Note: the PDK is modified. The flow below ran on ASAP7 with modified .lib files, in which the cells' delays, pin capacitances and power were randomly rescaled. The results are therefore not those of the original ASAP7. The other PDK files (.lef, .gds, wire RC) are unchanged.

<file path="src/rtl/mem_stage_pkg.sv">
// Shared types, widths and access-size helpers for the memory-access stage.
package mem_stage_pkg;

    localparam int unsigned DATA_W     = 32;
    localparam int unsigned ADDR_W     = 32;
    localparam int unsigned REG_ADDR_W = 5;
    localparam int unsigned BE_W       = 4;
    localparam int unsigned F3_W       = 3;

    localparam logic [F3_W-1:0] LB  = 3'b000;
    localparam logic [F3_W-1:0] LH  = 3'b001;
    localparam logic [F3_W-1:0] LW  = 3'b010;
    localparam logic [F3_W-1:0] LBU = 3'b100;
    localparam logic [F3_W-1:0] LHU = 3'b101;
    localparam logic [F3_W-1:0] SB  = 3'b000;
    localparam logic [F3_W-1:0] SH  = 3'b001;
    localparam logic [F3_W-1:0] SW  = 3'b010;

    localparam logic [1:0] SZ_B = 2'b00;
    localparam logic [1:0] SZ_H = 2'b01;

    localparam logic [BE_W-1:0]   BE_ALL         = 4'b1111;
    localparam logic [ADDR_W-1:0] CPU_RESET_ADDR = 32'h0000_0000;

    typedef enum logic [1:0] {
        ST_IDLE = 2'd0,
        ST_REQ  = 2'd1,
        ST_WAIT = 2'd2
    } state_e;

    // Operation context held while the bus access is outstanding.
    typedef struct packed {
        logic                  reg_write;
        logic [REG_ADDR_W-1:0] rd;
        logic [ADDR_W-1:0]     pc;
        logic [F3_W-1:0]       funct3;
        logic [1:0]            addr_lo;
    } op_t;

    function automatic logic [BE_W-1:0] byte_enable(input logic [1:0] size,
                                                    input logic [1:0] addr_lo);
        case (size)
            SZ_B:    byte_enable = 4'b0001 << addr_lo;
            SZ_H:    byte_enable = addr_lo[1] ? 4'b1100 : 4'b0011;
            default: byte_enable = BE_ALL;
        endcase
    endfunction

    function automatic logic [DATA_W-1:0] replicate_store(input logic [1:0]        size,
                                                          input logic [DATA_W-1:0] data);
        case (size)
            SZ_B:    replicate_store = {4{data[7:0]}};
            SZ_H:    replicate_store = {2{data[15:0]}};
            default: replicate_store = data;
        endcase
    endfunction

    function automatic logic is_misaligned(input logic [1:0] size,
                                           input logic [1:0] addr_lo);
        case (size)
            SZ_B:    is_misaligned = 1'b0;
            SZ_H:    is_misaligned = addr_lo[0];
            default: is_misaligned = |addr_lo;
        endcase
    endfunction

endpackage

</file>
<file path="src/rtl/load_align.sv">
// Lane extraction and sign/zero extension of a load response word.
module load_align
    import mem_stage_pkg::*;
(
    input  logic [DATA_W-1:0] rdata,
    input  logic [1:0]        addr_lo,
    input  logic [F3_W-1:0]   funct3,
    output logic [DATA_W-1:0] data_c
);

    logic [7:0]  byte_lane;
    logic [15:0] half_lane;

    always_comb begin
        byte_lane = rdata[7:0];
        case (addr_lo)
            2'd0:    byte_lane = rdata[7:0];
            2'd1:    byte_lane = rdata[15:8];
            2'd2:    byte_lane = rdata[23:16];
            default: byte_lane = rdata[31:24];
        endcase
        half_lane = addr_lo[1] ? rdata[31:16] : rdata[15:0];
    end

    always_comb begin
        data_c = rdata;
        case (funct3)
            LB:      data_c = {{24{byte_lane[7]}}, byte_lane};
            LH:      data_c = {{16{half_lane[15]}}, half_lane};
            LBU:     data_c = {24'h0, byte_lane};
            LHU:     data_c = {16'h0, half_lane};
            default: data_c = rdata;
        endcase
    end

endmodule

</file>
<file path="src/rtl/mem_stage.sv">
// Memory-access stage: issues loads/stores on the req/gnt/rvalid bus and registers write-back.
// Optional MEM_MISALIGN_CHECK_EN: misaligned H/W accesses skip the bus and raise misalign_o.
module mem_stage
    import mem_stage_pkg::*;
(
    input  logic                  clk_i,
    input  logic                  rst_i,
    input  logic                  valid_i,
    input  logic [DATA_W-1:0]     alu_result_i,
    input  logic [DATA_W-1:0]     store_data_i,
    input  logic                  mem_read_i,
    input  logic                  mem_write_i,
    input  logic                  reg_write_i,
    input  logic [F3_W-1:0]       funct3_i,
    input  logic [REG_ADDR_W-1:0] rd_i,
    input  logic [ADDR_W-1:0]     pc_i,
    output logic                  stall_o,
    output logic                  dmem_req_o,
    output logic                  dmem_we_o,
    output logic [ADDR_W-1:0]     dmem_addr_o,
    output logic [DATA_W-1:0]     dmem_wdata_o,
    output logic [BE_W-1:0]       dmem_be_o,
    input  logic                  dmem_gnt_i,
    input  logic                  dmem_rvalid_i,
    input  logic [DATA_W-1:0]     dmem_rdata_i,
    output logic                  wb_valid_o,
    output logic                  wb_reg_write_o,
    output logic [REG_ADDR_W-1:0] wb_rd_o,
    output logic [DATA_W-1:0]     wb_data_o,
    output logic [ADDR_W-1:0]     pc_o
`ifdef MEM_MISALIGN_CHECK_EN
    ,
    output logic                  misalign_o
`endif
);

    state_e            state;
    op_t               op;
    logic              mem_op_c;
    logic              misalign_c;
    logic [1:0]        access_size_c;
    logic [DATA_W-1:0] load_data_c;

    assign mem_op_c      = mem_read_i | mem_write_i;
    assign access_size_c = funct3_i[1:0];
    assign stall_o       = (state != ST_IDLE);

`ifdef MEM_MISALIGN_CHECK_EN
    assign misalign_c = is_misaligned(access_size_c, alu_result_i[1:0]);
`else
    assign misalign_c = 1'b0;
`endif

    load_align u_load_align (
        .rdata   (dmem_rdata_i),
        .addr_lo (op.addr_lo),
        .funct3  (op.funct3),
        .data_c  (load_data_c)
    );

    // Stores leave no write-back data; only loads and ALU ops update wb_data_o.
    always_ff @(posedge clk_i) begin
        if (rst_i) begin
            state          <= ST_IDLE;
            op             <= '0;
            dmem_req_o     <= 1'b0;
            dmem_we_o      <= 1'b0;
            dmem_addr_o    <= '0;
            dmem_wdata_o   <= '0;
            dmem_be_o      <= '0;
            wb_valid_o     <= 1'b0;
            wb_reg_write_o <= 1'b0;
            wb_rd_o        <= '0;
            wb_data_o      <= '0;
            pc_o           <= CPU_RESET_ADDR;
`ifdef MEM_MISALIGN_CHECK_EN
            misalign_o     <= 1'b0;
`endif
        end else begin
            wb_valid_o <= 1'b0;
`ifdef MEM_MISALIGN_CHECK_EN
            misalign_o <= 1'b0;
`endif
            unique case (state)
                ST_IDLE: begin
                    if (valid_i) begin
                        op <= '{reg_write: reg_write_i, rd: rd_i, pc: pc_i,
                                funct3: funct3_i, addr_lo: alu_result_i[1:0]};
                        if (mem_op_c && !misalign_c) begin
                            dmem_req_o   <= 1'b1;
                            dmem_we_o    <= mem_write_i;
                            dmem_addr_o  <= {alu_result_i[ADDR_W-1:2], 2'b00};
                            dmem_wdata_o <= replicate_store(access_size_c, store_data_i);
                            dmem_be_o    <= byte_enable(access_size_c, alu_result_i[1:0]);
                            state        <= ST_REQ;
                        end else begin
                            wb_valid_o     <= 1'b1;
                            wb_reg_write_o <= reg_write_i & ~misalign_c;
                            wb_rd_o        <= rd_i;
                            wb_data_o      <= alu_result_i;
                            pc_o           <= pc_i;
`ifdef MEM_MISALIGN_CHECK_EN
                            misalign_o     <= misalign_c;
`endif
                        end
                    end
                end
                ST_REQ: begin
                    if (dmem_gnt_i) begin
                        dmem_req_o <= 1'b0;
                        dmem_we_o  <= 1'b0;
                        if (dmem_we_o) begin
                            wb_valid_o     <= 1'b1;
                            wb_reg_write_o <= 1'b0;
                            wb_rd_o        <= op.rd;
                            pc_o           <= op.pc;
                            state          <= ST_IDLE;
                        end else begin
                            state <= ST_WAIT;
                        end
                    end
                end
                ST_WAIT: begin
                    if (dmem_rvalid_i) begin
                        wb_valid_o     <= 1'b1;
                        wb_reg_write_o <= op.reg_write;
                        wb_rd_o        <= op.rd;
                        wb_data_o      <= load_data_c;
                        pc_o           <= op.pc;
                        state          <= ST_IDLE;
                    end
                end
                default: state <= ST_IDLE;
            endcase
        end
    end

endmodule
</file>
<file path="config.mk">
export PLATFORM = asap7
export DESIGN_NAME = mem_stage
export DESIGN_NICKNAME = d
export VERILOG_FILES = /design/src/rtl/mem_stage_pkg.sv /design/src/rtl/load_align.sv /design/src/rtl/mem_stage.sv
export SDC_FILE = /design/constraint.sdc
export NUM_CORES = 1
export LEC_CHECK = 0
export ABC_AREA = 1
export ABC_CLOCK_PERIOD_IN_PS = 286
export BC_NLDM_LIB_FILES = /design/modified/asap7sc7p5t_AO_RVT_FF_nldm_211120.lib /design/modified/asap7sc7p5t_INVBUF_RVT_FF_nldm_220122.lib /design/modified/asap7sc7p5t_OA_RVT_FF_nldm_211120.lib /design/modified/asap7sc7p5t_SIMPLE_RVT_FF_nldm_211120.lib /design/modified/asap7sc7p5t_SEQ_RVT_FF_nldm_220123.lib
export BUFFER_PORTS_ARGS = -buffer_cell BUFx4_ASAP7_75t_R
export CORE_ASPECT_RATIO = 0.9
export CORE_MARGIN = 1.5
export CORE_UTILIZATION = 56
export CORNER = BC
export DETAILED_ROUTE_END_ITERATION = 10
export PLACE_DENSITY_LB_ADDON = 0.1
export SYNTH_ARGS = -nofsm -noshare
export SYNTH_HDL_FRONTEND = slang
export SYNTH_SLANG_ARGS = --single-unit
</file>
<file path="constraint.sdc">
# times in ps, capacitances in fF
create_clock -name clk_i -period 286 [get_ports clk_i]
set_clock_uncertainty 20 [all_clocks]
set_input_delay 14.3 -clock clk_i [delete_from_list [all_inputs] [get_ports clk_i]]
set_output_delay 14.3 -clock clk_i [all_outputs]
set_load 0.5 [all_outputs]
</file>
<file path="asap7_excerpts/config.mk">
# Some lines of asap7/config.mk
# A value set with ?= is a default, which the design's own settings replace.
export DONT_USE_CELLS          = *x1p*_ASAP7* *xp*_ASAP7*
export DONT_USE_CELLS          += SDF* ICG*
export MIN_ROUTING_LAYER       ?= M2
export MIN_CLK_ROUTING_LAYER   ?= M4
export MAX_ROUTING_LAYER       ?= M7
</file>
<file path="asap7_excerpts/tech.lef">
# Some lines of asap7/lef/asap7_tech_1x_201209.lef
LAYER M1
  TYPE ROUTING ;
  DIRECTION VERTICAL ;
  PITCH 0.036 ;
  WIDTH 0.018 ;
END M1
LAYER M2
  TYPE ROUTING ;
  DIRECTION HORIZONTAL ;
  WIDTH 0.018 ;
  PITCH 0.045 0.036 ;
END M2
LAYER M3
  TYPE ROUTING ;
  DIRECTION VERTICAL ;
  PITCH 0.036 ;
  WIDTH 0.018 ;
END M3
LAYER M4
  TYPE ROUTING ;
  DIRECTION HORIZONTAL ;
  PITCH 0.048 ;
  WIDTH 0.024 ;
END M4
LAYER M5
  TYPE ROUTING ;
  DIRECTION VERTICAL ;
  PITCH 0.048 ;
  WIDTH 0.024 ;
END M5
LAYER M6
  TYPE ROUTING ;
  DIRECTION HORIZONTAL ;
  PITCH 0.064 ;
  WIDTH 0.032 ;
END M6
LAYER M7
  TYPE ROUTING ;
  DIRECTION VERTICAL ;
  PITCH 0.064 ;
  WIDTH 0.032 ;
  TYPE ROUTING ;
  DIRECTION VERTICAL ;
END M7
# Some lines of asap7/lef/asap7sc7p5t_28_R_1x_220121a.lef
SITE asap7sc7p5t
  CLASS CORE ;
  SIZE 0.054 BY 0.270 ;
END asap7sc7p5t
</file>
<file path="asap7_excerpts/setRC.tcl">
# Some lines of asap7/setRC.tcl
# kohm/um and fF/um, for estimates until the routed wires are extracted.
set_layer_rc -layer M2 -resistance 4.62311E-02 -capacitance 1.84542E-01
set_layer_rc -layer M3 -resistance 3.63251E-02 -capacitance 1.53955E-01
set_layer_rc -layer M4 -resistance 2.03083E-02 -capacitance 1.89434E-01
set_layer_rc -layer M5 -resistance 1.93005E-02 -capacitance 1.71593E-01
set_layer_rc -layer M6 -resistance 1.18619E-02 -capacitance 1.76146E-01
set_layer_rc -layer M7 -resistance 1.25311E-02 -capacitance 1.47030E-01
set_wire_rc -signal -resistance 3.23151E-02 -capacitance 1.73323E-01
set_wire_rc -clock -resistance 5.13971E-02 -capacitance 1.44549E-01
</file>
<file path="asap7_excerpts/modified/cells.lib">
/* modified .lib: these are not the original PDK's values */
/* An excerpt, not the whole library; the values are the modified ones that the flow read. It holds,
   for a selection of cell families, the type with the most instances after synthesis (run 1). It
   also covers part of the worst setup path after layout (run 1). Delay tables are given for some
   arcs of that path, cut to the rows and columns near its slews and loads. Of an arc's conditions,
   only those that set its delay on the path are kept. Further tables are examples, with their first
   few index points only. All files have the units and conditions of the first. Everything else is
   left out. */
/* /design/modified/asap7sc7p5t_AO_RVT_FF_nldm_211120.lib (modified) */
library (asap7sc7p5t_AO_RVT_FF_nldm_211120) {
  delay_model : table_lookup;
  capacitive_load_unit (1,ff);
  leakage_power_unit : "1pW";
  time_unit : "1ps";
  voltage_unit : "1V";
  input_threshold_pct_fall : 50;
  input_threshold_pct_rise : 50;
  nom_voltage : 0.77;
  output_threshold_pct_fall : 50;
  output_threshold_pct_rise : 50;
  slew_lower_threshold_pct_fall : 10;
  slew_lower_threshold_pct_rise : 10;
  slew_upper_threshold_pct_fall : 90;
  slew_upper_threshold_pct_rise : 90;
  lu_table_template (delay_template_7x7_x1) {
    variable_1 : input_net_transition;
    variable_2 : total_output_net_capacitance;
  }
  cell (AOI21x1_ASAP7_75t_R) {
    area : 0.11664;
    leakage_power () {
      value : 29.0853;
    }
    pin (Y) {
      direction : output;
      function : "(!A1 * !B) + (!A2 * !B)";
      timing () {
        related_pin : "A1";
        timing_sense : negative_unate;
        timing_type : combinational;
        cell_rise (delay_template_7x7_x1) {
          index_1 ("5, 10");
          index_2 ("0.36, 0.72, 1.44");
          values ( \
            "6.02782, 7.07441, 9.06854", \
            "6.97743, 8.14092, 10.1696" \
          );
        }
      }
    }
    pin (A1) {
      direction : input;
      capacitance : 1.07862;
    }
    pin (A2) {
      direction : input;
      capacitance : 0.9481;
    }
    pin (B) {
      direction : input;
      capacitance : 1.08021;
    }
  }
}
/* /design/modified/asap7sc7p5t_INVBUF_RVT_FF_nldm_220122.lib (modified) */
library (asap7sc7p5t_INVBUF_RVT_FF_nldm_211120) {
  lu_table_template (delay_template_7x7_x1) {
    variable_1 : input_net_transition;
    variable_2 : total_output_net_capacitance;
  }
  cell (BUFx2_ASAP7_75t_R) {
    area : 0.0729;
    leakage_power () {
      value : 36.531;
    }
    pin (Y) {
      direction : output;
      function : "A";
      timing () {
        related_pin : "A";
        timing_sense : positive_unate;
        timing_type : combinational;
        cell_rise (delay_template_7x7_x1) {
          index_1 ("5, 10");
          index_2 ("1.44, 2.88");
          values ( \
            "11.293, 13.3283", \
            "12.65, 14.6801" \
          );
        }
      }
    }
    pin (A) {
      direction : input;
      capacitance : 0.490486;
    }
  }
  cell (INVx1_ASAP7_75t_R) {
    area : 0.04374;
    leakage_power () {
      value : 20.8744;
    }
    pin (Y) {
      direction : output;
      function : "!A";
      timing () {
        related_pin : "A";
        timing_sense : negative_unate;
        timing_type : combinational;
        cell_rise (delay_template_7x7_x1) {
          index_1 ("5, 10");
          index_2 ("0.72, 1.44");
          values ( \
            "6.43508, 8.88193", \
            "8.26634, 10.9655" \
          );
        }
      }
    }
    pin (A) {
      direction : input;
      capacitance : 0.69739;
    }
  }
}
/* /design/modified/asap7sc7p5t_OA_RVT_FF_nldm_211120.lib (modified) */
library (asap7sc7p5t_OA_RVT_FF_nldm_211120) {
  lu_table_template (delay_template_7x7_x1) {
    variable_1 : input_net_transition;
    variable_2 : total_output_net_capacitance;
  }
  power_lut_template (power_template_7x7_x1) {
    variable_1 : input_transition_time;
    variable_2 : total_output_net_capacitance;
  }
  cell (OA21x2_ASAP7_75t_R) {
    area : 0.10206;
    pin (Y) {
      direction : output;
      function : "(A1 * B) + (A2 * B)";
      timing () {
        related_pin : "B";
        timing_sense : positive_unate;
        timing_type : combinational;
        when : "(A1 * !A2)";
        cell_rise (delay_template_7x7_x1) {
          index_1 ("5, 10, 20");
          index_2 ("1.44, 2.88");
          values ( \
            "12.1654, 14.0786", \
            "12.854, 14.766", \
            "14.1987, 16.108" \
          );
        }
      }
    }
    pin (A1) {
      direction : input;
      capacitance : 0.568888;
    }
    pin (A2) {
      direction : input;
      capacitance : 0.596611;
    }
    pin (B) {
      direction : input;
      capacitance : 0.585415;
    }
  }
  cell (OAI21x1_ASAP7_75t_R) {
    area : 0.11664;
    leakage_power () {
      value : 39.3771;
    }
    pin (Y) {
      direction : output;
      function : "(!A1 * !A2) + (!B)";
      internal_power () {
        related_pin : "B";
        when : "(!A1 * A2)";
        rise_power (power_template_7x7_x1) {
          index_1 ("5, 10");
          index_2 ("0.72, 1.44, 2.88");
          values ( \
            "0.452814, 0.46157, 0.473748", \
            "0.442324, 0.447608, 0.458771" \
          );
        }
      }
    }
    pin (A1) {
      direction : input;
      capacitance : 1.14007;
    }
    pin (A2) {
      direction : input;
      capacitance : 0.992606;
    }
    pin (B) {
      direction : input;
      capacitance : 1.26858;
    }
  }
}
/* /design/modified/asap7sc7p5t_SIMPLE_RVT_FF_nldm_211120.lib (modified) */
library (asap7sc7p5t_SIMPLE_RVT_FF_nldm_250407) {
  lu_table_template (delay_template_7x7) {
    variable_1 : input_net_transition;
    variable_2 : total_output_net_capacitance;
  }
  power_lut_template (power_template_7x7) {
    variable_1 : input_transition_time;
    variable_2 : total_output_net_capacitance;
  }
  cell (AND2x2_ASAP7_75t_R) {
    area : 0.08748;
    cell_leakage_power : 45.6947;
    leakage_power () {
      value : 45.6947;
    }
    pin (Y) {
      direction : output;
      function : "(A * B)";
    }
    pin (A) {
      direction : input;
      capacitance : 0.51463;
    }
    pin (B) {
      direction : input;
      capacitance : 0.52508;
    }
  }
  cell (AND3x2_ASAP7_75t_R) {
    area : 0.10206;
    pin (Y) {
      direction : output;
      function : "(A * B * C)";
      timing () {
        related_pin : "B";
        timing_sense : positive_unate;
        timing_type : combinational;
        cell_rise (delay_template_7x7) {
          index_1 ("40, 80");
          index_2 ("1.44, 2.88");
          values ( \
            "23.296, 25.8938", \
            "27.5452, 30.2041" \
          );
        }
      }
    }
    pin (A) {
      direction : input;
      capacitance : 0.595255;
    }
    pin (B) {
      direction : input;
      capacitance : 0.557225;
    }
    pin (C) {
      direction : input;
      capacitance : 0.587421;
    }
  }
  cell (NAND2x1_ASAP7_75t_R) {
    area : 0.08748;
    cell_leakage_power : 51.8462;
    leakage_power () {
      value : 51.8462;
    }
    pin (Y) {
      direction : output;
      function : "(!A) + (!B)";
      timing () {
        related_pin : "A";
        timing_sense : negative_unate;
        timing_type : combinational;
        cell_rise (delay_template_7x7) {
          index_1 ("5, 10, 20");
          index_2 ("0.72, 1.44");
          values ( \
            "7.59984, 9.56206", \
            "9.2061, 11.18", \
            "12.0484, 14.3971" \
          );
        }
      }
      internal_power () {
        related_pin : "B";
        rise_power (power_template_7x7) {
          index_1 ("5, 10, 20");
          index_2 ("0.72, 1.44");
          values ( \
            "0.391078, 0.427575", \
            "0.356686, 0.388351", \
            "0.344528, 0.363471" \
          );
        }
      }
    }
    pin (A) {
      direction : input;
      capacitance : 0.841604;
    }
    pin (B) {
      direction : input;
      capacitance : 0.842829;
    }
  }
  cell (NOR2x2_ASAP7_75t_R) {
    area : 0.1458;
    cell_leakage_power : 68.8112;
    leakage_power () {
      value : 68.8112;
    }
    pin (Y) {
      direction : output;
      function : "(!A * !B)";
      timing () {
        related_pin : "A";
        timing_sense : negative_unate;
        timing_type : combinational;
        cell_rise (delay_template_7x7) {
          index_1 ("5, 10");
          index_2 ("1.44, 2.88, 5.76");
          values ( \
            "9.0152, 11.5604, 16.5302", \
            "10.6016, 13.2354, 18.2354" \
          );
        }
      }
    }
    pin (A) {
      direction : input;
      capacitance : 1.56015;
    }
    pin (B) {
      direction : input;
      capacitance : 1.64767;
    }
  }
  cell (OR4x1_ASAP7_75t_R) {
    area : 0.10206;
    cell_leakage_power : 27.316;
    leakage_power () {
      value : 27.316;
    }
    pin (Y) {
      direction : output;
      function : "(A) + (B) + (C) + (D)";
      timing () {
        related_pin : "A";
        timing_sense : positive_unate;
        timing_type : combinational;
        cell_rise (delay_template_7x7) {
          index_1 ("5, 10, 20");
          index_2 ("0.72, 1.44");
          values ( \
            "9.16288, 11.0548", \
            "10.4721, 12.3663", \
            "12.2768, 14.2087" \
          );
        }
      }
    }
    pin (A) {
      direction : input;
      capacitance : 0.505836;
    }
    pin (B) {
      direction : input;
      capacitance : 0.472507;
    }
    pin (C) {
      direction : input;
      capacitance : 0.471497;
    }
    pin (D) {
      direction : input;
      capacitance : 0.485441;
    }
  }
  cell (TIELOx1_ASAP7_75t_R) {
    area : 0.04374;
    cell_leakage_power : 0.930182;
    leakage_power () {
      value : 0.930182;
    }
    pin (L) {
      direction : output;
      function : "0";
    }
  }
  cell (XOR2x2_ASAP7_75t_R) {
    area : 0.16038;
    cell_leakage_power : 80.4372;
    leakage_power () {
      value : 80.4372;
    }
    pin (Y) {
      direction : output;
      function : "(A * !B) + (!A * B)";
      timing () {
        related_pin : "A";
        timing_sense : non_unate;
        timing_type : combinational;
        cell_rise (delay_template_7x7) {
          index_1 ("5, 10");
          index_2 ("1.44, 2.88, 5.76");
          values ( \
            "20.185, 22.444, 26.2896", \
            "21.4671, 23.7298, 27.5746" \
          );
        }
      }
    }
    pin (A) {
      direction : input;
      capacitance : 0.985868;
    }
    pin (B) {
      direction : input;
      capacitance : 1.07092;
    }
  }
}
/* /design/modified/asap7sc7p5t_SEQ_RVT_FF_nldm_220123.lib (modified) */
library (asap7sc7p5t_SEQ_RVT_FF_nldm_220123) {
  lu_table_template (delay_template_7x7) {
    variable_1 : input_net_transition;
    variable_2 : total_output_net_capacitance;
  }
  power_lut_template (passive_power_template_7x1) {
    variable_1 : input_transition_time;
  }
  cell (DFFHQNx1_ASAP7_75t_R) {
    area : 0.2916;
    leakage_power () {
      value : 57.2652;
    }
    pin (QN) {
      direction : output;
      function : "IQN";
      timing () {
        related_pin : "CLK";
        timing_sense : non_unate;
        timing_type : rising_edge;
        cell_rise (delay_template_7x7) {
          index_1 ("10, 20, 40");
          index_2 ("5.76, 11.52");
          values ( \
            "67.5758, 87.8595", \
            "70.8518, 91.1172", \
            "75.5621, 95.8272" \
          );
        }
      }
    }
    pin (CLK) {
      direction : input;
      capacitance : 0.50635;
      internal_power () {
        when : "(!D * !QN)";
        fall_power (passive_power_template_7x1) {
          index_1 ("5, 10, 20");
          values ( \
            "1.08761, 1.07883, 1.07101" \
          );
        }
      }
    }
    pin (D) {
      direction : input;
      capacitance : 0.602709;
    }
    ff (IQN,IQNN) {
      clocked_on : "CLK";
      next_state : "!D";
    }
  }
}
</file>
Results with the modified .lib:
* Use of the excerpt's cells after synthesis (run 1)
** Cells by type
- INVx1 :: number 263, area of all instances 11.504 um^2
- NAND2x1 :: number 186, area of all instances 16.271 um^2
- DFFHQNx1 :: number 184, area of all instances 53.654 um^2
- OAI21x1 :: number 171, area of all instances 19.945 um^2
- OA21x2 :: number 124, area of all instances 12.655 um^2
- BUFx2 :: number 68, area of all instances 4.957 um^2
- AOI21x1 :: number 58, area of all instances 6.765 um^2
- NOR2x2 :: number 30, area of all instances 4.374 um^2
- AND2x2 :: number 9, area of all instances 0.787 um^2
- OR4x1 :: number 2, area of all instances 0.204 um^2
- XOR2x2 :: number 1, area of all instances 0.160 um^2
- TIELOx1 :: number 1, area of all instances 0.044 um^2
- types not in the excerpt (17) :: number 217, area of all instances 29.262 um^2
- all cells :: number 1314, area of all instances 160.584 um^2

* Cell delays on the worst setup path of the routed design (run 1)
Loads are pin plus wire capacitance. Wire resistance can move a delay away from a plain table lookup.
** Launch
- Path kind :: reg2reg
- Clock arrival at the launching flip-flop :: 51.7 ps
** Arcs
- DFFHQNx1 :: arc CLK to QN, transitions rise to rise, wire delay to the input 0.0 ps, slew at the input 11.5 ps, fanout 7, load capacitance 8.28 fF, arc delay 76.7 ps
- AND3x2 :: arc B to Y, transitions rise to rise, wire delay to the input 0.2 ps, slew at the input 73.7 ps, fanout 2, load capacitance 2.11 fF, arc delay 28.0 ps
- OA21x2 :: arc B to Y, transitions rise to rise, wire delay to the input 0.3 ps, slew at the input 11.9 ps, fanout 2, load capacitance 2.67 fF, arc delay 14.7 ps
- BUFx6f :: arc A to Y, transitions rise to rise, wire delay to the input 0.1 ps, slew at the input 9.3 ps, fanout 96, load capacitance 83.08 fF, arc delay 25.1 ps
- OA21x2 :: arc A1 to Y, transitions rise to rise, wire delay to the input 52.5 ps, slew at the input 173.4 ps, fanout 1, load capacitance 0.76 fF, arc delay 27.1 ps
- OA21x2 :: arc B to Y, transitions rise to rise, wire delay to the input 0.1 ps, slew at the input 8.0 ps, fanout 1, load capacitance 0.81 fF, arc delay 11.7 ps
- BUFx2 :: arc A to Y, transitions rise to rise, wire delay to the input 0.1 ps, slew at the input 5.6 ps, fanout 1, load capacitance 1.85 fF, arc delay 11.9 ps
** End of the path
- Arrival :: 300.6 ps
- Data required time :: 308.9 ps
- Slack :: 8.2 ps

Results with the modified .lib:
==> results of run 1 <==
[kinds of logic after synthesis]
group           after synthesis  share of synthesized area
compound gates              462                      0.319
flops                       184                      0.334
buf+inv                     368                      0.129
other cells                   1                   0.000272
simple gates                298                      0.217
xor+xnor                      1                   0.000999
[where the power goes]
part	switching [W]	total, W	internal [W]
sequential	0.0000461	0.00170	0.00165
combinational	0.000510	0.00124	0.000733
clock	0.000410	0.000902	0.000491
[cell usage in the layout (no fill, tap or decap), drive strengths merged]
cell type	instances
DFFHQN	184
OA211	71
NAND3	1
OR4	2
AND4	1
OAI21	171
CKINVDC	4
NOR3	39
NOR2	54
XOR2	1
BUF	955
OA21	124
AO22	1
OAI22	3
AO21	34
TIELO	2
NAND2	188
AND2	9
AND3	4
AOI21	58
INV	278
[worst register-to-register path, delay by kind of cell, from the launching register on]
kind / cells / stage delay (ps)
flip-flops: 1 / 77
buffers and inverters: 2 / 37
AND/OR/NAND/NOR: 1 / 28
AO/OA/AOI/OAI: 3 / 106
[stage by stage]
| step | cells | total power [W] |
|---|---|---|
| 2_1_floorplan | 1315 | 0.00243 |
| 3_3_place_gp | 1647 | 0.00269 |
| 3_5_place_dp | 1647 | 0.00270 |
| 4_1_cts | 2020 | 0.00370 |
| 5_1_grt | 2302 | 0.00391 |
| 6_report | 2302 | 0.00384 |
[flip-flops by register name (all words and copies together), names as in the netlist, 2 cells and up]
| signal | cells |
|---|---|
| op | 43 |
| state | 2 |
| wb_rd_o | 5 |
| dmem_addr_o | 30 |
| dmem_be_o | 4 |
| wb_data_o | 32 |
| dmem_wdata_o | 32 |
| pc_o | 32 |
[cell type report]
type                       count  area (um2)  share of cell area
clock buffer                  18        3.48              0.0146
clock inverter                14        2.16             0.00904
inverter                     268        11.8              0.0496
multi-input combinational    761        86.2               0.361
sequential                   184        53.7               0.225
tap                          118        3.44              0.0144
tie                            2      0.0875            0.000367
timing repair buffer         937        77.7               0.326
[cell usage after synthesis, types with 5 or more instances]
master / count
BUFx3: 16
DFFHQNx1: 184
AOI21x1: 58
OA211x2: 71
BUFx6f: 8
NOR2x2: 30
AO21x1: 34
NOR3x2: 29
NOR2x1: 24
AND2x2: 9
NAND2x1: 186
INVx1: 263
OAI21x1: 171
NOR3x1: 10
OA21x2: 124
BUFx4f: 5
BUFx2: 68
[final timing paths]
check | from | end | slack (ps) | depth (start not counted)
max | state[0]$_SDFFE_PP0P_ | dmem_addr_o[17]$_SDFFE_PP0P_ | 8 | 6
min | rd_i[2] | wb_rd_o[2]$_SDFFE_PP0P_ | -2 | 7
max reg2reg | state[0]$_SDFFE_PP0P_ | dmem_addr_o[17]$_SDFFE_PP0P_ | 8 | 6
min reg2reg | dmem_be_o[3]$_SDFFE_PP0P_ | dmem_be_o[3]$_SDFFE_PP0P_ | 35 | 2
[metal layers]
layer / wire length, um / up-vias / track usage
M1: - / 5855 / -
M2: 1470 / 7953 / 0.250
M3: 2500 / 1249 / 0.246
M4: 564 / 270 / 0.0484
M5: 287 / 2 / 0.0441
M6: 0 / 0 / 0
M7: 0 / - / 0
==> results.yml, run 1 <==
clock_network:
  path_clk_slew_ps: 13
  numCtsBuffers: 17
  root_buffer: "BUFx4"
  cts_sinks: 184
  postCtsSetupBuffers: 0
  cts_buffer_depth: 2
  insertion_delay_ps: 53
  cts_tree: "built"
  post_cts_resized: 0
  cts_hold_buffers: 341
  htreeDepth: 4
logic_synthesis:
  ys_seq_elements: 184
  async_reset_ff_frac: 0
  synth_area_leader_cell: "DFFHQNx1"
  ys_types: 29
  syn_area_um2: 161
  yosysWarnings: 1
  syn_inst: 1314
  synthTopCellsByArea: "DFFHQNx1 (33%), OAI21x1 (12%), NAND2x1 (10%)"
  synth_sequential_area_ratio: 0.334
  synth.top_cell.area_share: 0.334
  syn_avg_cell_area_um2: 0.122
  synth_top_flop_cell: "DFFHQNx1"
setup_path:
  cp_slowest_cell: "DFFHQNx1"
  worstSetupEndpointType: "register"
  critPathKind: "reg2reg"
  cp_max_fo: 96
  start_kind: "register"
  cp_common_cell: "OA21x2"
  critical_path_required_ps: 309
  worst_ep_arrival_time_ps: 301
  critical_path.max_stage_delay_ps: 77
  cp.buffers_inverters: 2
  crit_path_cell_trace: "AND3x2 > OA21x2 > BUFx6f > OA21x2 > OA21x2 > BUFx2"
  crit_family: "flip-flops"
global_route:
  grt_pass1_wl_um: 6290
  grt_pass1_vias: 12700
  overflow: 0
  grt_max_degree: 97
  grt.total_usage: 0.120
routing:
  detail_route.wl_per_cell_um: 2.09
  drt-initial-drc-count: 292
  dr.pass1.iters: 4
  viasPerCell: 6.66
  vias: 15300
  routed_wl_um: 4820
  ant_nets: 0
  drcViolationCount: 0
sta:
  rsz0062_at_grt: "no"
  maxSlewHeadroom: 0.432
  tightest_slew_ps: 182
  finalSetupViolCount: 0
  fin_crit_ps: 278
  hold_viol: 1
  maxSlewViolCount: 0
  post-route-period-util: 0.971
  clock.fmax_ghz: 3.60
  finalSetupTns_ps: 0
  holdWs_ps: -1.91
  worst_slack_ps: 8.23
die:
  start_util: 0.566
  core_um2: 284
  die_w_um: 20.8
  dieArea_um2: 397
  ioPinCount: 286
  core.rowCount: 59
  die_h_um: 19.1
pwr:
  peakVddDrop_uv: 7830
  power.density_mw_per_mm2: 16100
  p_leak_nw: 68.2
final_layout:
  fillers: 1107
  area_delta_synth_final_pct: 48.6
  drive_gt1_frac: 0.569
  final_area_um2: 239
  fin_nets: 2315
  final_util: 0.840
  n_antenna_cell: 0
placement:
  place_area_um2: 188
  io_buffers: 283
  dp_slack_ps: 36.1
  dpl.hpwl_um: 2670
  place_congestion: 0.578
run_status:
  status: "finished with violations"
  violations: "hold timing"
min_path:
  hold_path_class: "in2reg"
run:
  maxCapViolations: 0
(Power assumes the default switching activity.)
==> inputs of run 2 (changes only) <==
--- a/config.mk
+++ b/config.mk
@@ -6,12 +6,13 @@
 export NUM_CORES = 1
 export LEC_CHECK = 0
 export ABC_AREA = 1
-export ABC_CLOCK_PERIOD_IN_PS = 286
+export ABC_CLOCK_PERIOD_IN_PS = 360
 export BC_NLDM_LIB_FILES = /design/modified/asap7sc7p5t_AO_RVT_FF_nldm_211120.lib /design/modified/asap7sc7p5t_INVBUF_RVT_FF_nldm_220122.lib /design/modified/asap7sc7p5t_OA_RVT_FF_nldm_211120.lib /design/modified/asap7sc7p5t_SIMPLE_RVT_FF_nldm_211120.lib /design/modified/asap7sc7p5t_SEQ_RVT_FF_nldm_220123.lib
 export BUFFER_PORTS_ARGS = -buffer_cell BUFx4_ASAP7_75t_R
+export CAP_MARGIN = 20
 export CORE_ASPECT_RATIO = 0.9
 export CORE_MARGIN = 1.5
-export CORE_UTILIZATION = 56
+export CORE_UTILIZATION = 60
 export CORNER = BC
 export DETAILED_ROUTE_END_ITERATION = 10
 export PLACE_DENSITY_LB_ADDON = 0.1
==> constraint.sdc (replaced) <==
# times in ps, capacitances in fF
create_clock -name clk_i -period 360 [get_ports clk_i]
set_clock_uncertainty 20 [all_clocks]
set_input_delay 18 -clock clk_i [delete_from_list [all_inputs] [get_ports clk_i]]
set_output_delay 18 -clock clk_i [all_outputs]
set_load 0.5 [all_outputs]
Results with the modified .lib:
==> run 2 against run 1 <==
The flow still finishes with violations (hold timing). Register-to-register slack gained 41 ps. Non-clock buffer count decreased by 59. Global-route usage is 1.4 points higher. Fmax is 11% lower. First-iteration DRC count is 30% higher. Critical path type unchanged.
==> results.yml, run 2 (synthesis gave the netlist of run 1 again) <==
clock_network:
  insertion_delay_ps: 52
  post_cts_resized: 0
  root_buffer: "BUFx4"
  cts_buffer_depth: 2
  numCtsBuffers: 17
  path_clk_slew_ps: 19
  cts_tree: "built"
  cts_sinks: 184
  postCtsSetupBuffers: 0
  htreeDepth: 4
setup_path:
  worst_ep_arrival_time_ps: 333
  critPathKind: "reg2reg"
  crit_path_cell_trace: "INVx3 > BUFx3 > NAND2x2 > OAI22x1 > NOR2x2 > BUFx6f > OA21x2 > AOI21x1 > BUFx2"
  critical_path_required_ps: 382
  critical_path.max_stage_delay_ps: 74
  cp_slowest_cell: "DFFHQNx1"
  worstSetupEndpointType: "register"
  start_kind: "register"
  cp_max_fo: 64
routing:
  viasPerCell: 6.87
  wl_m2_um: 1520
  dr.pass1.iters: 4
  detail_route.wl_per_cell_um: 2.24
  wl_m3_um: 2550
  m4_length_um: 626
  routed_wl_um: 5020
  drcViolationCount: 0
  vias: 15400
  drt-initial-drc-count: 381
  ant_nets: 0
die:
  die_h_um: 18.5
  core_um2: 265
  dieArea_um2: 375
  start_util: 0.606
  ioPinCount: 286
  core.rowCount: 57
  die_w_um: 20.2
final_layout:
  fin_nets: 2256
  final_util: 0.882
  area_delta_synth_final_pct: 45.7
  fillers: 919
  n_antenna_cell: 0
  largest_register: "op"
  drive_gt1_frac: 0.557
  largest_register_ffs: 43
  mostFrequentLayoutCell: "BUFx2"
  final_cell_mix: "BUFx2 (569), BUFx4 (285), INVx1 (262), NAND2x1 (186), DFFHQNx1 (184)"
sta:
  finalSetupViolCount: 0
  hold_viol: 1
  worst_slack_ps: 49.4
  maxSlewViolCount: 0
  rsz0062_at_grt: "no"
  finalSetupTns_ps: 0
  holdWs_ps: -1.66
  tightest_slew_ps: 152
  post-route-period-util: 0.863
  clock.fmax_ghz: 3.22
  maxSlewHeadroom: 0.525
  fin_crit_ps: 311
global_route:
  overflow: 0
  grt.total_usage: 0.134
  grt_max_degree: 85
  grt_pass1_wl_um: 6520
  grt_pass1_vias: 13100
pwr:
  switching_share: 0.251
  pwr-share-seq: 0.446
  total_power_w: 0.00302
  power_frac_comb: 0.323
  peakVddDrop_uv: 5100
  power.density_mw_per_mm2: 12900
  clock_power_share: 0.230
  p_switching_w: 0.000759
  p_leak_nw: 66.5
  p_int_w: 0.00226
placement:
  io_buffers: 283
  place_congestion: 0.572
  dp_slack_ps: 89.7
  dpl.hpwl_um: 2660
run_status:
  status: "finished with violations"
  violations: "hold timing"
run:
  maxCapViolations: 0
min_path:
  hold_path_class: "in2reg"
-- run 2: changes by cell type in the layout (fill, tap and decap cells not counted), sizes merged --
cell	change
BUF	-59
INV	-2
-- run 2: final cells by class --
cell class                 count  area [um2]  share of cell area
tie                            2      0.0875            0.000374
sequential                   184        53.7               0.229
clock buffer                  18        3.47              0.0148
multi-input combinational    761        86.2               0.369
tap                          114        3.32              0.0142
inverter                     268        11.8              0.0506
clock inverter                12        1.94             0.00829
timing repair buffer         878        73.4               0.314
-- run 2: timing repair --
item,4_1_cts,5_1_grt
endpoints found under the setup margin,0,0
hold endpoints to repair,183,149
hold buffers,334,235
-- run 2: critical path: cells and delay by family (launching register included) --
| family | cells | cell delay (ps) |
|---|---|---|
| AO/OA/AOI/OAI | 3 | 61 |
| flip-flops | 1 | 74 |
| AND/OR/NAND/NOR | 2 | 25 |
| buffers and inverters | 4 | 74 |
-- run 2: per-layer routing --
metal,GRT usage,vias to the layer above,part of all wire
M7,0,-,0.0028
M6,0,8,0.00020
M5,0.0485,10,0.061
M4,0.0606,310,0.12
M3,0.274,1289,0.51
M2,0.272,8006,0.30
M1,-,5738,-
-- run 2: per-stage QoR --
stage	area (um2)	std cells
finish	234	2237
global route	234	2237
CTS	217	2002
detailed placement	187	1638
global placement	187	1638
floorplan	161	1315
-- run 2: power by group through the flow --
stage	Clock [W]	Sequential [W]	Combinational [W]
final	0.000696	0.00135	0.000976
after global routing	0.000719	0.00135	0.00101
after CTS	0.000696	0.00135	0.000880
after detailed placement	0	0.00138	0.000766
after global placement	0	0.00138	0.000761
after floorplan	0	0.00137	0.000555
-- run 2: worst paths after layout --
check,from,end,slack (ps),depth (start not counted)
setup / recovery,state[1]$_SDFFE_PP0P_,wb_data_o[11]$_SDFFE_PP0P_,49,9
hold / removal,pc_i[31],pc_o[31]$_SDFFE_PP0P_,-2,7
hold reg to reg,dmem_wdata_o[16]$_SDFFE_PP0P_,dmem_wdata_o[16]$_SDFFE_PP0P_,35,2
setup reg to reg,state[1]$_SDFFE_PP0P_,wb_data_o[11]$_SDFFE_PP0P_,49,9
==> inputs of run 3 (changes only) <==
--- a/config.mk
+++ b/config.mk
@@ -5,14 +5,13 @@
 export SDC_FILE = /design/constraint.sdc
 export NUM_CORES = 1
 export LEC_CHECK = 0
-export ABC_AREA = 1
 export ABC_CLOCK_PERIOD_IN_PS = 360
 export BC_NLDM_LIB_FILES = /design/modified/asap7sc7p5t_AO_RVT_FF_nldm_211120.lib /design/modified/asap7sc7p5t_INVBUF_RVT_FF_nldm_220122.lib /design/modified/asap7sc7p5t_OA_RVT_FF_nldm_211120.lib /design/modified/asap7sc7p5t_SIMPLE_RVT_FF_nldm_211120.lib /design/modified/asap7sc7p5t_SEQ_RVT_FF_nldm_220123.lib
 export BUFFER_PORTS_ARGS = -buffer_cell BUFx4_ASAP7_75t_R
 export CAP_MARGIN = 20
 export CORE_ASPECT_RATIO = 0.9
 export CORE_MARGIN = 1.5
-export CORE_UTILIZATION = 60
+export CORE_UTILIZATION = 58
 export CORNER = BC
 export DETAILED_ROUTE_END_ITERATION = 10
 export PLACE_DENSITY_LB_ADDON = 0.1
Results with the modified .lib:
==> run 3 against run 2 <==
The flow now finishes without violations. Sequential power barely moved. Cell count decreased by 13%. Clock power is 7.0% higher. Synthesized cell count fell by 16%. Via count is 11% lower. Total power down 6.1%. Sequential share of layout area up 3.2 points. Worst hold slack improved by 2.7 ps. Count of clock-buffer cells in the layout down 1. Critical endpoint is now wb_data_o[7]$_SDFFE_PP0P_. Critical path depth down 2.
==> results.yml, run 3 <==
clock_network:
  insertion_delay_ps: 53
  numCtsBuffers: 17
  post_cts_resized: 0
  cts_sinks: 184
  cts_tree: "built"
  htreeDepth: 4
  root_buffer: "BUFx4"
  cts_buffer_depth: 2
  path_clk_slew_ps: 12
final_layout:
  largest_register_ffs: 43
  final_area_um2: 205
  area_delta_synth_final_pct: 49.7
  fillers: 816
  finalNonFillerCells: 1944
  mostFrequentLayoutCell: "BUFx2"
  largest_register: "op"
  fin_nets: 1969
  final_cell_mix: "BUFx2 (515), BUFx4 (284), DFFHQNx1 (184), INVx1 (156), OA211x2 (150)"
  n_antenna_cell: 0
  drive_gt1_frac: 0.586
setup_path:
  worstSetupEndpointType: "register"
  critical_path_required_ps: 384
  worst_ep_arrival_time_ps: 322
  cp_max_fo: 25
  critPathKind: "reg2reg"
  start_kind: "register"
global_route:
  grt_pass1_vias: 11300
  grt.total_usage: 0.129
  grt_max_degree: 125
  overflow: 0
  grt_pass1_wl_um: 5670
die:
  start_util: 0.593
  core_um2: 231
  ioPinCount: 286
  die_w_um: 19.2
  die_h_um: 17.6
  core.rowCount: 53
  dieArea_um2: 338
logic_synthesis:
  ys_types: 36
  syn_inst: 1108
  async_reset_ff_frac: 0
  syn_area_um2: 137
  syn_avg_cell_area_um2: 0.124
  ys_seq_elements: 184
  synth_area_leader_cell: "DFFHQNx1"
  synth_sequential_area_ratio: 0.391
  ys_top_cells_by_count: "DFFHQNx1 (184), INVx1 (157), OA211x2 (150), NAND2x1 (138), AO21x1 (93)"
  synth_most_common_cell: "DFFHQNx1"
  synth_top_flop_cell: "DFFHQNx1"
  yosysWarnings: 1
  synthTopCellsByArea: "DFFHQNx1 (39%), OA211x2 (13%), NAND2x1 (8.8%)"
  synth.top_cell.area_share: 0.391
sta:
  maxSlewViolCount: 0
  post-route-period-util: 0.828
  maxSlewHeadroom: 0.437
  clock.fmax_ghz: 3.36
  fin_crit_ps: 298
  finalSetupTns_ps: 0
  rsz0062_at_grt: "no"
  tightest_slew_ps: 180
  finalSetupViolCount: 0
  hold_viol: 0
pwr:
  p_leak_nw: 58.2
  peakVddDrop_uv: 8280
  power.density_mw_per_mm2: 13800
routing:
  routed_wl_um: 4340
  ant_nets: 0
  dr.pass1.iters: 4
  drt-initial-drc-count: 411
  detail_route.wl_per_cell_um: 2.23
  vias: 13600
  drcViolationCount: 0
  viasPerCell: 7.02
min_path:
  hold_path_class: "in2reg"
run_status:
  status: "completed"
placement:
  place_area_um2: 161
  place_congestion: 0.569
  dpl.hpwl_um: 2420
  io_buffers: 283
  dp.cells: 1397
run:
  maxCapViolations: 0
[run 3: timing repair]
| item | CTS | global route |
|---|---|---|
| setup buffers | 0 | 0 |
| hold endpoints to repair | 184 | 120 |
| hold buffers | 287 | 228 |
[run 3: per-layer routing]
| metal | global-route usage | routed length (um) | up-vias |
|---|---|---|---|
| M1 | - | - | 5154 |
| M6 | 0 | 0 | 0 |
| M3 | 0.255 | 2190 | 1294 |
| M2 | 0.293 | 1350 | 6964 |
| M7 | 0 | 0 | - |
| M5 | 0.0384 | 207 | 0 |
| M4 | 0.0424 | 593 | 226 |
[run 3: path summary, 6_finish.rpt]
| kind | depth (start not counted) | slack, ps | from | endpoint |
|---|---|---|---|---|
| setup / recovery | 7 | 62 | state[1]$_SDFFE_PP0P_ | wb_data_o[7]$_SDFFE_PP0P_ |
| hold / removal | 6 | 1 | dmem_rdata_i[7] | wb_data_o[7]$_SDFFE_PP0P_ |
| setup reg to reg | 7 | 62 | state[1]$_SDFFE_PP0P_ | wb_data_o[7]$_SDFFE_PP0P_ |
| hold reg to reg | 2 | 30 | wb_reg_write_o$_SDFFE_PP0P_ | wb_reg_write_o$_SDFFE_PP0P_ |
[run 3: kinds of logic (layout without fill, tap and decap cells)]
logic type	after synthesis	count (layout)	share of synthesized area
buffers and inverters	273	1002	0.120
AO/OA/AOI/OAI	348	348	0.284
other	1	2	0.000319
flip-flops	184	184	0.391
XOR/XNOR	1	1	0.00117
AND/OR/NAND/NOR	301	301	0.203
[run 3: critical path, cell delays in order, from the launching register on]
cell	delay, ps
DFFHQNx1	78
INVx3	43
NAND2x1	67
AOI221x1	22
AO221x1	25
BUFx2	12
AOI21x1	7
BUFx2	14
[run 3: per-stage QoR]
| stage | util | hold WS [ps] | total power, W | setup slack [ps] |
|---|---|---|---|---|
| after floorplan | - | 1.64 | 0.00175 | 149 |
| after global placement | 0.697 | 16.6 | 0.00194 | 91.0 |
| after detailed placement | 0.697 | 16.6 | 0.00194 | 87.7 |
| after CTS | 0.816 | -26.7 | 0.00275 | 71.6 |
| after global routing | 0.888 | 0.567 | 0.00288 | 51.6 |
| final | 0.888 | 1.04 | 0.00284 | 62.0 |
[run 3: final cells by class]
class,instances,area (um2),share of cell area
Clock buffer,17,3.37,0.0164
Clock inverter,15,3.25,0.0158
Inverter,162,7.22,0.0352
Multi-Input combinational cell,650,66.9,0.326
Sequential cell,184,53.7,0.261
Tap cell,106,3.09,0.0151
Tie cell,2,0.0875,0.000426
Timing Repair Buffer,808,67.6,0.329
[run 3: power breakdown]
| group | internal, W | switching (W) |
|---|---|---|
| Clock | 0.000399 | 0.000346 |
| Sequential | 0.00129 | 0.0000401 |
| Combinational | 0.000508 | 0.000252 |
